`config.mk`:
```
export PLATFORM = ihp-sg13g2
export DESIGN_NAME = noise_channel_nes
export DESIGN_NICKNAME = d
export VERILOG_FILES = /design/src/rtl/noise_pkg.sv /design/src/rtl/envelope_unit.sv /design/src/rtl/noise_channel_nes.sv
export SDC_FILE = /design/constraint.sdc
export NUM_CORES = 1
export LEC_CHECK = 0
export BUFFER_PORTS_ARGS = -buffer_cell sg13g2_buf_2
export CORE_UTILIZATION = 65
export DETAILED_ROUTE_END_ITERATION = 8
export PLACE_DENSITY = 0.87
export SETUP_SLACK_MARGIN = 0.4
export SLEW_MARGIN = 0
export SYNTH_ARGS = -nofsm -noshare
export SYNTH_HDL_FRONTEND = slang
export SYNTH_SLANG_ARGS = --single-unit
```
`constraint.sdc`:
```
create_clock -name i_clk -period 1.8 [get_ports i_clk]
set_input_delay 0.09 -clock i_clk [delete_from_list [all_inputs] [get_ports i_clk]]
set_output_delay 0.09 -clock i_clk [all_outputs]
set_load 0.05 [all_outputs]
```
`src/rtl/noise_pkg.sv`:
```
// Shared constants for the NES-style noise channel: register map, timer period
// and length-counter lookup tables, and the packed register-file layout.
package noise_pkg;

  typedef enum logic [1:0] {
    ADDR_ENV    = 2'd0,
    ADDR_PERIOD = 2'd1,
    ADDR_LENGTH = 2'd2,
    ADDR_UNUSED = 2'd3
  } reg_addr_e;

  localparam logic [3:0] DECAY_MAX = 4'd15;

  localparam logic [11:0] PERIOD_TABLE [16] = '{
    12'd4,   12'd8,   12'd16,  12'd32,  12'd64,  12'd96,   12'd128,  12'd160,
    12'd202, 12'd254, 12'd380, 12'd508, 12'd762, 12'd1016, 12'd2034, 12'd4068
  };

  localparam logic [7:0] LENGTH_TABLE [32] = '{
    8'd10,  8'd254, 8'd20, 8'd2,  8'd40, 8'd4,  8'd80, 8'd6,
    8'd160, 8'd8,   8'd60, 8'd10, 8'd14, 8'd12, 8'd26, 8'd14,
    8'd12,  8'd16,  8'd24, 8'd18, 8'd48, 8'd20, 8'd96, 8'd22,
    8'd192, 8'd24,  8'd72, 8'd26, 8'd16, 8'd28, 8'd32, 8'd30
  };

  typedef struct packed {
    logic       halt;       // also the envelope loop flag
    logic       const_vol;
    logic [3:0] vol;
    logic       mode;
    logic [3:0] pidx;
    logic [4:0] lidx;
  } regs_t;

endpackage

```
`src/rtl/envelope_unit.sv`:
```
// Decaying volume envelope (start flag, divider, decay level) clocked by the
// quarter-frame strobe; shared by any channel that needs an envelope.
module envelope_unit
  import noise_pkg::*;
(
  input  logic       i_clk,
  input  logic       i_rst_n,
  input  logic       i_quarter_stb,
  input  logic       i_start_set,
  input  logic       i_loop,
  input  logic [3:0] i_period,
  output logic [3:0] o_decay
);

  logic       start_q, start_d;
  logic [3:0] divider_q, divider_d;
  logic [3:0] decay_q, decay_d;

  always_comb begin
    // NOTE: every variable gets its hold value first so no path leaves it unassigned (no latch).
    start_d   = start_q;
    divider_d = divider_q;
    decay_d   = decay_q;
    if (i_quarter_stb) begin
      if (start_q) begin
        start_d   = 1'b0;
        decay_d   = DECAY_MAX;
        divider_d = i_period;
      end else if (divider_q == 4'd0) begin
        divider_d = i_period;
        if (decay_q != 4'd0) begin
          decay_d = decay_q - 4'd1;
        end else if (i_loop) begin
          decay_d = DECAY_MAX;
        end
      end else begin
        divider_d = divider_q - 4'd1;
      end
    end
    // A fresh length write re-arms the envelope even if a quarter tick consumed the old flag.
    if (i_start_set) begin
      start_d = 1'b1;
    end
  end

  always_ff @(posedge i_clk) begin
    // NOTE: non-blocking assignments so every flop samples the pre-edge values.
    if (!i_rst_n) begin
      start_q   <= 1'b0;
      divider_q <= 4'd0;
      decay_q   <= 4'd0;
    end else begin
      start_q   <= start_d;
      divider_q <= divider_d;
      decay_q   <= decay_d;
    end
  end

  assign o_decay = decay_q;

endmodule

```
`src/rtl/noise_channel_nes.sv`:
```
// NES-style noise channel: period timer clocking an LFSR, length counter and
// envelope, gated into a registered output sample.
module noise_channel_nes
  import noise_pkg::*;
#(
  parameter int LFSR_WIDTH   = 15,
  parameter int SHORT_TAP    = 6,
  parameter int OUT_WIDTH    = 9,
  parameter int PERIOD_WIDTH = 12
) (
  input  logic                 i_clk,
  input  logic                 i_rst_n,
  input  logic                 i_tick_stb,
  input  logic                 i_quarter_stb,
  input  logic                 i_half_stb,
  input  logic                 i_wr_stb,
  input  logic [1:0]           i_wr_addr,
  input  logic [7:0]           i_wr_data,
  input  logic                 i_enable,
  output logic [OUT_WIDTH-1:0] o_output,
  output logic                 o_active,
  output logic                 o_shift_stb
);

  regs_t                   regs_q, regs_d;
  logic [PERIOD_WIDTH-1:0] timer_q, timer_d;
  logic [LFSR_WIDTH-1:0]   lfsr_q, lfsr_d;
  logic [7:0]              length_q, length_d;
  logic [OUT_WIDTH-1:0]    output_q, output_d;
  logic                    shift_stb_q, shift_stb_d;
  logic [3:0]              env_decay;
  logic [3:0]              volume;
  logic                    len_wr;
  logic                    feedback;
  logic                    unused_wr_bit;

  assign len_wr        = i_wr_stb && (reg_addr_e'(i_wr_addr) == ADDR_LENGTH);
  assign unused_wr_bit = i_wr_data[6];

  envelope_unit u_env (
    .i_clk         (i_clk),
    .i_rst_n       (i_rst_n),
    .i_quarter_stb (i_quarter_stb),
    .i_start_set   (len_wr),
    .i_loop        (regs_q.halt),
    .i_period      (regs_q.vol),
    .o_decay       (env_decay)
  );

  always_comb begin
    regs_d = regs_q;
    if (i_wr_stb) begin
      case (reg_addr_e'(i_wr_addr))
        ADDR_ENV: begin
          regs_d.halt      = i_wr_data[5];
          regs_d.const_vol = i_wr_data[4];
          regs_d.vol       = i_wr_data[3:0];
        end
        ADDR_PERIOD: begin
          regs_d.mode = i_wr_data[7];
          regs_d.pidx = i_wr_data[3:0];
        end
        ADDR_LENGTH: regs_d.lidx = i_wr_data[7:3];
        default: ;
      endcase
    end
  end

  // The reload uses the period index already in the register, so a pidx write
  // never disturbs a count that is in flight.
  always_comb begin
    timer_d     = timer_q;
    lfsr_d      = lfsr_q;
    shift_stb_d = 1'b0;
    feedback    = lfsr_q[0] ^ (regs_q.mode ? lfsr_q[SHORT_TAP] : lfsr_q[1]);
    if (i_tick_stb) begin
      if (timer_q == '0) begin
        timer_d     = PERIOD_WIDTH'(PERIOD_TABLE[regs_q.pidx] - 12'd1);
        lfsr_d      = {feedback, lfsr_q[LFSR_WIDTH-1:1]};
        shift_stb_d = 1'b1;
      end else begin
        timer_d = timer_q - 1'b1;
      end
    end
  end

  always_comb begin
    length_d = length_q;
    if (!i_enable) begin
      length_d = '0;
    end else if (len_wr) begin
      length_d = LENGTH_TABLE[regs_d.lidx];
    end else if (i_half_stb && (length_q != 8'd0) && !regs_q.halt) begin
      length_d = length_q - 8'd1;
    end
  end

  always_comb begin
    volume   = regs_q.const_vol ? regs_q.vol : env_decay;
    output_d = '0;
    if (!lfsr_q[0] && (length_q != 8'd0)) begin
      output_d = OUT_WIDTH'(volume) << (OUT_WIDTH - 4);
    end
  end

  always_ff @(posedge i_clk) begin
    if (!i_rst_n) begin
      regs_q      <= '0;
      timer_q     <= '0;
      lfsr_q      <= LFSR_WIDTH'(1);
      length_q    <= '0;
      output_q    <= '0;
      shift_stb_q <= 1'b0;
    end else begin
      regs_q      <= regs_d;
      timer_q     <= timer_d;
      lfsr_q      <= lfsr_d;
      length_q    <= length_d;
      output_q    <= output_d;
      shift_stb_q <= shift_stb_d;
    end
  end

  assign o_output    = output_q;
  assign o_shift_stb = shift_stb_q;
  assign o_active    = (length_q != 8'd0);

endmodule
```
==> results of run 1 <==
-- power breakdown --
| group | internal (mW) | switching, mW | total (mW) |
|---|---|---|---|
| combinational | 0.227 | 0.350 | 0.577 |
| clock | 0.694 | 0.425 | 1.12 |
| sequential | 2.06 | 0.0528 | 2.11 |
-- worst max-delay path, cell delays in order (launching register included) --
cell	delay [ns]
dfrbpq_1	0.22
or3_1	0.18
or3_1	0.20
nand2b_1	0.15
buf_4	0.14
-- state kept, by name, summed over array words and instances (netlist names) --
name,cells
lfsr_q,15
u_env.start_q,1
u_env.divider_q,4
timer_q,12
length_q,8
o_output,4
regs_q,16
u_env.o_decay,4
o_shift_stb,1
-- cell families after synthesis --
family | synth area share, %
other | 0.210
and+or+nand+nor | 25.2
AOI/OAI and AO/OA | 19.5
buffers and inverters | 6.55
DFF | 46.1
muxes | 1.84
xor gates and xnor gates | 0.631
-- timing repair --
action,CTS,global route
setup buffers,0,5
setup endpoints to repair,0,23
hold buffers,5,1
endpoints found under the hold margin,7,1
gates resized for setup,0,8
-- final timing paths --
check	startpoint	to	slack (ns)	depth (start not counted)
max	length_q[3]$_SDFFE_PN0P_	o_active	0.48	4
min	i_wr_data[5]	regs_q[15]$_SDFFE_PN0P_	0.01	3
max reg2reg	timer_q[0]$_SDFFE_PN0P_	lfsr_q[10]$_SDFFE_PN0P_	0.52	6
min reg2reg	lfsr_q[3]$_SDFFE_PN0P_	lfsr_q[2]$_SDFFE_PN0P_	0.30	2
-- cells in the mapped netlist, drive strengths merged (4+ instances only) --
library cell,n
inv,20
a221oi,13
nand2b,21
nor2b,12
dfrbpq,65
and2,15
a22oi,4
a21oi,64
or2,6
a21o,6
o21ai,50
nand3,9
nor3,24
nor4,8
nand2,36
mux2,7
nand3b,6
buf,40
nor2,46
-- stage by stage --
stage                     instance area [µm²]  power (mW)
after floorplan                          7400        2.55
after global placement                   7460        2.63
after detailed placement                 7460        2.65
after CTS                                8010        3.78
after global routing                     8090        3.97
final                                    8090        3.81
-- metal layers --
| metal | share of wire, % | track usage, % | up-vias |
|---|---|---|---|
| Metal4 | 6.2 | 0.463 | 7 |
| Metal2 | 51 | 24.1 | 1538 |
| Metal5 | 0.30 | 0 | - |
| Metal1 | - | - | 1829 |
| Metal3 | 42 | 13.1 | 157 |
-- final cells by class --
type                    instances  area (µm²)
clock inverters                15        81.6
flip-flops and latches         65        3190
repair buffers                 61         562
fillers                       391        2000
multi-input cells             341        3250
inverters                      20         109
clock buffers                  17         392
tie cells                      70         508
==> flow_summary_export.csv, run 1 <==
group,metric,value,unit
placement,place_congestion,0.501,
pwr,vdd_ir_drop_max,2860,µV
floorplanning,nWellTaps,0,
setup_path,start_kind,"flip-flop",
yosys,synth_seq_cells,65,
clocking,cts_max_path_buffers,2,
run_status,status,"finished with violations",
yosys,synth_top_area_share,46.1,%
yosys,synth.avg_cell_area,14.7,µm²
route,wl_metal2,6290,µm
layout,final_layout_size_suffix_gt1_share,9.34,%
placement,place_hpwl,9010,µm
yosys,ys_types,33,
route,routed-wl-metal4,767,µm
timing,max_slew_margin,84.1,%
setup_path,criticalPathCategory,"reg2out",
timing,setup_slack,0.481,ns
route,drc_errors,0,
worst_hold_path,min_path_type,"in2reg",
floorplanning,start_util,68.4,%
clocking,htreeDepth,4,
timing,finalMaxSlewViolations,0,
yosys,synthCells,468,
timing,worst_pin_slew,0.399,ns
timing,final.period_utilization,73.3,%
route,totalWireLength,12300,µm
yosys,synthFlopType,"dfrbpq_1",
pwr,power_leakage,176,nW
grt,grt_pass1_wl,20100,µm
setup_path,cp-end-kind,"primary output",
floorplanning,core,10100,µm²
yosys,synth_top_cell_by_area,"dfrbpq_1",
layout,syn2layout_area_growth,17.2,%
grt,first_global_vias,3484,
layout,final_cell_mix,"tiehi, a21oi_1, dfrbpq_1, o21ai_1, nor2_1",
floorplanning,fp-row-count,26,
setup_path,required,1.71,ns
timing,hold_violations,0,
yosys,netlist_area,6900,µm²
yosys,yosysWarnings,1,
timing,rsz0062_at_grt,"no",
grt,grt_max_degree,17,
setup_path,critPathMaxFanout,6,
run_status,failed_checks,"fanout limit",
layout,final_cells,589,
route,first_pass_iters,5,
timing,min_period,1.32,ns
route,dr_wl_metal3,5200,µm
timing,drv_fanout,1,
route,avgRoutedWirePerCell,20.9,µm
yosys,synthTopCellsByArea,"dfrbpq_1, a21oi_1, o21ai_1",
clocking,cts.sinks,65,
floorplanning,die_y,138,µm
clocking,cts_buffers,17,
clocking,path_clk_slew,0.03,ns
flow_run,drv_cap,0,
floorplanning,die_w,138,µm
layout,final_common_cell,"tiehi",
floorplanning,die_area,19100,µm²
grt,gr-total-overflow,0,
layout,antenna_cells,0,
placement,io_buffers,22,
grt,antenna_found_initial,0,
timing,tns,0,ns
yosys,ys_seq_area_share,46.1,%
timing,hold_slack,0.0104,ns
placement,place_ws,0.410,ns
timing,finalSetupViolCount,0,
timing,fmax,0.758,GHz
route,viasPerCell,5.99,
placement,dp.cells,546,
route,num_vias,3531,
route,ant_nets,0,
floorplanning,ioPinCount,28,
layout,nets,593,
setup_path,cp.arrival,1.23,ns
layout,utilization,80.2,%
clocking,clock_latency,0.33,ns
timing,fin_skew,0.00540,ns
route,drt_iter0_markers,323,
clocking,root_buffer,"buf_4",
grt,grt_usage,9.03,%
pwr,power_density,471,nW/µm²
clocking,cts_tree,"done",
Power figures use the tool's default switching activity.
==> run 2: changes to the inputs <==
CORE_UTILIZATION = 55   (was 65)
PLACE_DENSITY = 0.79   (was 0.87)
clock period = 1.2 ns   (was 1.8 ns; I/O delays follow)
==> flow_summary_export.csv, run 2 (synthesis results as in run 1) <==
group,metric,value,unit
run_status,status,"finished with violations",
run_status,failed_checks,"fanout limit, setup timing",
placement,place_congestion,0.494,
timing,rsz0062_at_grt,"yes",
timing,max_slew_margin,89.9,%
grt,gr-total-overflow,0,
grt,grt_usage,9.73,%
timing,fmax,0.808,GHz
clocking,path_clk_slew,0.03,ns
timing,finalSetupViolCount,15,
setup_path,start_kind,"flip-flop",
layout,regMostFlops,"regs_q",
route,drt_iter0_markers,415,
placement,io_buffers,22,
setup_path,cp_slowest_stage_delay,0.23,ns
timing,worst_pin_slew,0.254,ns
grt,grt_pass1_wl,24000,µm
floorplanning,nWellTaps,0,
layout,post-route-cell-area,9490,µm²
timing,drv_fanout,1,
floorplanning,fp-row-count,29,
layout,final_common_cell,"buf_1",
setup_path,startpoint,"timer_q[5]$_SDFFE_PN0P_",
timing,setup_slack,-0.0375,ns
worst_hold_path,min_path_type,"in2reg",
grt,antenna_found_initial,0,
route,ant_nets,0,
pwr,power_density,676,nW/µm²
floorplanning,die_w,147,µm
floorplanning,core,12200,µm²
setup_path,crit_family,"simple AND/OR/NAND/NOR gates",
setup_path,required,1.41,ns
layout,final_layout_size_suffix_gt1_share,26.0,%
clocking,cts.sinks,65,
grt,grt_max_degree,17,
layout,antenna_cells,0,
floorplanning,die_y,147,µm
route,avgRoutedWirePerCell,23.2,µm
setup_path,path_buf_inv,2,
timing,tns,-0.259,ns
pwr,totalPowerFinal,6.41,mW
layout,final_cell_mix,"buf_1, tiehi, o21ai_1, a21oi_1, dfrbpq_1",
setup_path,r2r_start,"timer_q[5]$_SDFFE_PN0P_",
pwr,vdd_ir_drop_max,8030,µV
floorplanning,start_util,56.5,%
setup_path,cp.arrival,1.45,ns
placement,place_hpwl,9760,µm
clocking,cts_tree,"done",
setup_path,crit_chain,"nor4_2 > and2_1 > and4_2 > buf_1 > buf_2 > nand2_2 > a21oi_2",
clocking,cts_max_path_buffers,2,
setup_path,slowest_stage,"and4_2",
route,first_pass_iters,4,
floorplanning,ioPinCount,28,
layout,reg_top3,"regs_q x16, lfsr_q x15, timer_q x12",
pwr,power_leakage,244,nW
layout,largest_reg_flops,16,
clocking,clock_latency,0.34,ns
setup_path,critPathMaxFanout,6,
layout,nets,681,
setup_path,cp-end-kind,"flip-flop",
layout,fillers,480,
setup_path,criticalPathCategory,"reg2reg",
flow_run,drv_cap,0,
route,viasPerCell,6.10,
placement,post_dp_cell_area,7840,µm²
clocking,cts_buffers,17,
floorplanning,die_area,21600,µm²
clocking,htreeDepth,4,
timing,fin_skew,0.00588,ns
layout,syn2layout_area_growth,37.5,%
grt,first_global_vias,3762,
timing,final.period_utilization,103,%
route,num_vias,4130,
worst_hold_path,hp-start,"i_rst_n",
timing,min_period,1.24,ns
route,drc_errors,0,
timing,finalMaxSlewViolations,0,
clocking,root_buffer,"buf_4",
timing,hold_violations,0,
route,totalWireLength,15700,µm
run 2: cell types whose count changed in the layout (fill, tap and decap cells not counted), moves of 11 or more:
cell / before / now
nor3_2: 2 / 14
nor3_1: 22 / 10
nand2_2: 0 / 20
buf_8: 16 / 27
dfrbpq_2: 1 / 21
buf_2: 28 / 43
a21oi_1: 64 / 46
a21oi_2: 0 / 18
dfrbpq_1: 64 / 44
nand2_1: 36 / 16
buf_1: 25 / 80
run 2: cell type report:
cell class | instances | area (µm²) | share of cell area [%]
Inverter | 20 | 123 | 1.30
Clock inverter | 15 | 81.6 | 0.861
Clock buffer | 17 | 392 | 4.13
Multi-Input combinational cell | 341 | 3610 | 38.0
Tie cell | 70 | 508 | 5.35
Timing Repair Buffer | 149 | 1550 | 16.4
Sequential cell | 65 | 3220 | 34.0
run 2: per-layer routing:
| metal | up-vias | routed length [µm] | track usage, % |
|---|---|---|---|
| Metal3 | 280 | 5870 | 13.3 |
| Metal2 | 1832 | 8190 | 26.4 |
| Metal1 | 2012 | - | - |
| Metal5 | - | 23 | 0 |
| Metal4 | 6 | 1600 | 1.03 |
run 2: power breakdown:
group | internal, mW | total, mW | switching, mW
registers | 3.10 | 3.19 | 0.0845
logic | 0.760 | 1.52 | 0.755
clock network | 1.04 | 1.71 | 0.669
run 2: tightest hold or removal path: stages:
cell and delay [ns]:
buf_2 0.10, nand3b_1 0.11, nor2_1 0.05
run 2: final timing paths:
check	slack (ns)	depth (start not counted)	end
hold reg to reg	0.30	2	lfsr_q[3]$_SDFFE_PN0P_
setup reg to reg	-0.04	7	lfsr_q[14]$_SDFFE_PN0P_
hold / removal	0.02	3	o_output[7]$_SDFF_PN0_
setup / recovery	-0.04	7	lfsr_q[14]$_SDFFE_PN0P_
run 2: metrics by stage:
stage          setup slack [ns]  instances  hold WS [ns]  utilization [%]
2_1_floorplan           -0.0375        536         0.166                -
3_3_place_gp           -0.00721        574         0.245             64.3
3_5_place_dp            -0.0728        574         0.252             64.3
4_1_cts                  0.0420        657       0.00823             74.6
5_1_grt                 -0.0893        677        0.0130             77.7
6_report                -0.0375        677        0.0155             77.7
run 2: what timing repair did:
item,CTS,global route
gates resized for setup,59,45
pin swaps,30,21
hold endpoints to repair,12,0
setup buffers,43,20
hold buffers,8,0
setup endpoints to repair,47,49
==> run 3: changes to the inputs <==
ABC_AREA = 1   (was default)
CORE_UTILIZATION = 54   (was 55)
PLACE_DENSITY = 0.78   (was 0.79)
==> flow_summary_export.csv, run 3 <==
group,metric,value,unit
pwr,power_density,673,nW/µm²
worst_hold_path,min_path_type,"in2reg",
timing,fin_skew,0.00468,ns
placement,place_ws,-0.174,ns
setup_path,slowest_stage,"dfrbpq_2",
route,routed-wl-metal4,1800,µm
pwr,vdd_ir_drop_max,13100,µV
yosys,ys_seq_area_share,49.6,%
clocking,cts.sinks,65,
timing,rsz0062_at_grt,"yes",
setup_path,path_buf_inv,2,
yosys,yosysWarnings,1,
layout,final_layout_size_suffix_gt1_share,20.8,%
timing,drv_fanout,1,
timing,tns,-2.10,ns
timing,fmax,0.668,GHz
layout,syn2layout_area_growth,46.6,%
route,dr_wl_metal3,5740,µm
layout,reg_top3,"regs_q x16, lfsr_q x15, timer_q x12",
yosys,ys_types,27,
clocking,root_buffer,"buf_4",
setup_path,cp.arrival,1.70,ns
route,totalWireLength,15600,µm
route,drc_errors,0,
grt,antenna_found_initial,0,
setup_path,cp_slowest_stage_delay,0.21,ns
yosys,netlist_top_cells_count,"a21oi_1, dfrbpq_1, o21ai_1",
clocking,cts_tree,"done",
grt,grt_usage,9.01,%
timing,setup_slack,-0.297,ns
clocking,cts_buffers,17,
clocking,cts_max_path_buffers,2,
floorplanning,start_util,55.9,%
timing,hold_slack,0.0414,ns
layout,nets,743,
layout,final-seq-area,3210,µm²
yosys,netlist_area,6420,µm²
layout,antenna_cells,0,
yosys,synth_top_cell_by_area,"dfrbpq_1",
grt,grt_max_degree,17,
layout,fillers,402,
timing,max_slew_margin,90.9,%
run_status,failed_checks,"fanout limit, setup timing",
worst_hold_path,hold_depth,4,
floorplanning,fp-row-count,28,
floorplanning,die_y,144,µm
floorplanning,ioPinCount,28,
pwr,totalPowerFinal,6.33,mW
route,top_layer,"Metal5",
setup_path,criticalPathCategory,"reg2reg",
grt,grt_pass1_wl,21800,µm
placement,place_hpwl,8970,µm
timing,finalSetupViolCount,16,
floorplanning,die_w,144,µm
yosys,synth.avg_cell_area,14.3,µm²
grt,first_global_vias,3689,
clocking,clock_latency,0.33,ns
layout,final_common_cell,"buf_1",
layout,multi_input_area,2910,µm²
route,viasPerCell,5.70,
route,wl_metal2,8050,µm
setup_path,crit_chain,"inv_1 > nand2_1 > nand2_1 > nand4_1 > nand2_2 > nor3_2 > nand4_1 > nor3_2 > buf_1 > nand2_1 > nand2_1 > nand2_1 > a21oi_1",
route,first_pass_iters,5,
timing,finalMaxSlewViolations,0,
flow_run,drv_cap,0,
layout,regMostFlops,"regs_q",
layout,final_cell_mix,"buf_1, inv_1, tiehi, o21ai_1, a21oi_1",
floorplanning,die_area,20700,µm²
timing,hold_violations,0,
route,drt_iter0_markers,435,
clocking,htreeDepth,4,
timing,min_period,1.50,ns
yosys,yosysMostFrequentCell,"a21oi_1",
setup_path,start_kind,"flip-flop",
route,avgRoutedWirePerCell,21.1,µm
yosys,synth_top_area_share,49.6,%
yosys,synthCells,448,
route,ant_nets,0,
pwr,power_leakage,210,nW
grt,gr-total-overflow,0,
timing,final.period_utilization,125,%
run_status,status,"finished with violations",
setup_path,cp_common_cell,"nand2_1",
setup_path,cp-end-kind,"flip-flop",
yosys,synthFlopType,"dfrbpq_1",
placement,io_buffers,22,
setup_path,required,1.41,ns
timing,worst_pin_slew,0.228,ns
placement,place_congestion,0.468,
layout,utilization,82.0,%
setup_path,r2r_cells,13,
floorplanning,core,11500,µm²
clocking,path_clk_slew,0.03,ns
route,num_vias,4212,
floorplanning,nWellTaps,0,
yosys,synth_seq_cells,65,
yosys,synthTopCellsByArea,"dfrbpq_1, a21oi_1, o21ai_1",
setup_path,cp.depth,13,
setup_path,critPathMaxFanout,5,
layout,largest_reg_flops,16,
setup_path,crit_family,"simple AND/OR/NAND/NOR gates",
## run 3: changes by cell type after synthesis, moves of 12 or more
cell / change
nand2b_1: -14
nor3_1: -14
and2_1: -15
buf_1: -12
a21oi_1: +14
o21ai_1: +14
inv_1: +42
## run 3: per-stage QoR
| stage | std cells | area (µm²) |
|---|---|---|
| after CTS | 711 | 9020 |
| final | 739 | 9410 |
| after global routing | 739 | 9410 |
| after detailed placement | 620 | 7820 |
| after global placement | 620 | 7820 |
| after floorplan | 516 | 7060 |
## run 3: cell families after synthesis
family          after synthesis  share of synthesized area [%]
buf+inv                      82                           8.14
other cells                   2                          0.226
compound gates              152                           22.1
flops                        65                           49.6
simple gates                137                           17.7
xor+xnor                     10                           2.26
## run 3: metal layers
metal	vias up	global-route usage, %
Metal1	2034	-
Metal2	1882	24.6
Metal3	292	12.7
Metal4	4	0.352
Metal5	-	0
## run 3: timing repair
item	4_1_cts	5_1_grt
hold buffers	17	0
gates resized for setup	32	40
setup buffers	42	28
setup endpoints to repair	45	48
endpoints found under the hold margin	22	0
pin swaps	28	27
## run 3: cell type report
| class | instances | share of cell area [%] |
|---|---|---|
| sequential | 65 | 34.1 |
| multi-input combinational | 299 | 30.9 |
| timing repair buffer | 210 | 20.6 |
| tie | 70 | 5.40 |
| clock buffer | 17 | 4.16 |
| inverter | 63 | 3.89 |
| clock inverter | 15 | 0.868 |
## run 3: power by group
part           internal, mW  switching [mW]
clock                  1.04           0.684
sequential             3.14          0.0748
combinational         0.643           0.745
total                  4.83            1.50
## run 3: path summary, 6_finish.rpt
kind | startpoint | endpoint | slack, ns
max | regs_q[5]$_SDFFE_PN0P_ | timer_q[10]$_SDFFE_PN0P_ | -0.30
max reg2reg | regs_q[5]$_SDFFE_PN0P_ | timer_q[10]$_SDFFE_PN0P_ | -0.30
min reg2reg | lfsr_q[8]$_SDFFE_PN0P_ | lfsr_q[8]$_SDFFE_PN0P_ | 0.29
min | i_rst_n | regs_q[8]$_SDFFE_PN0P_ | 0.04
## run 3: tightest hold or removal path, delay by kind of cell
kind	cells	cell delay [ns]
buffers and inverters	2	0.19
AOI/OAI and AO/OA	2	0.09
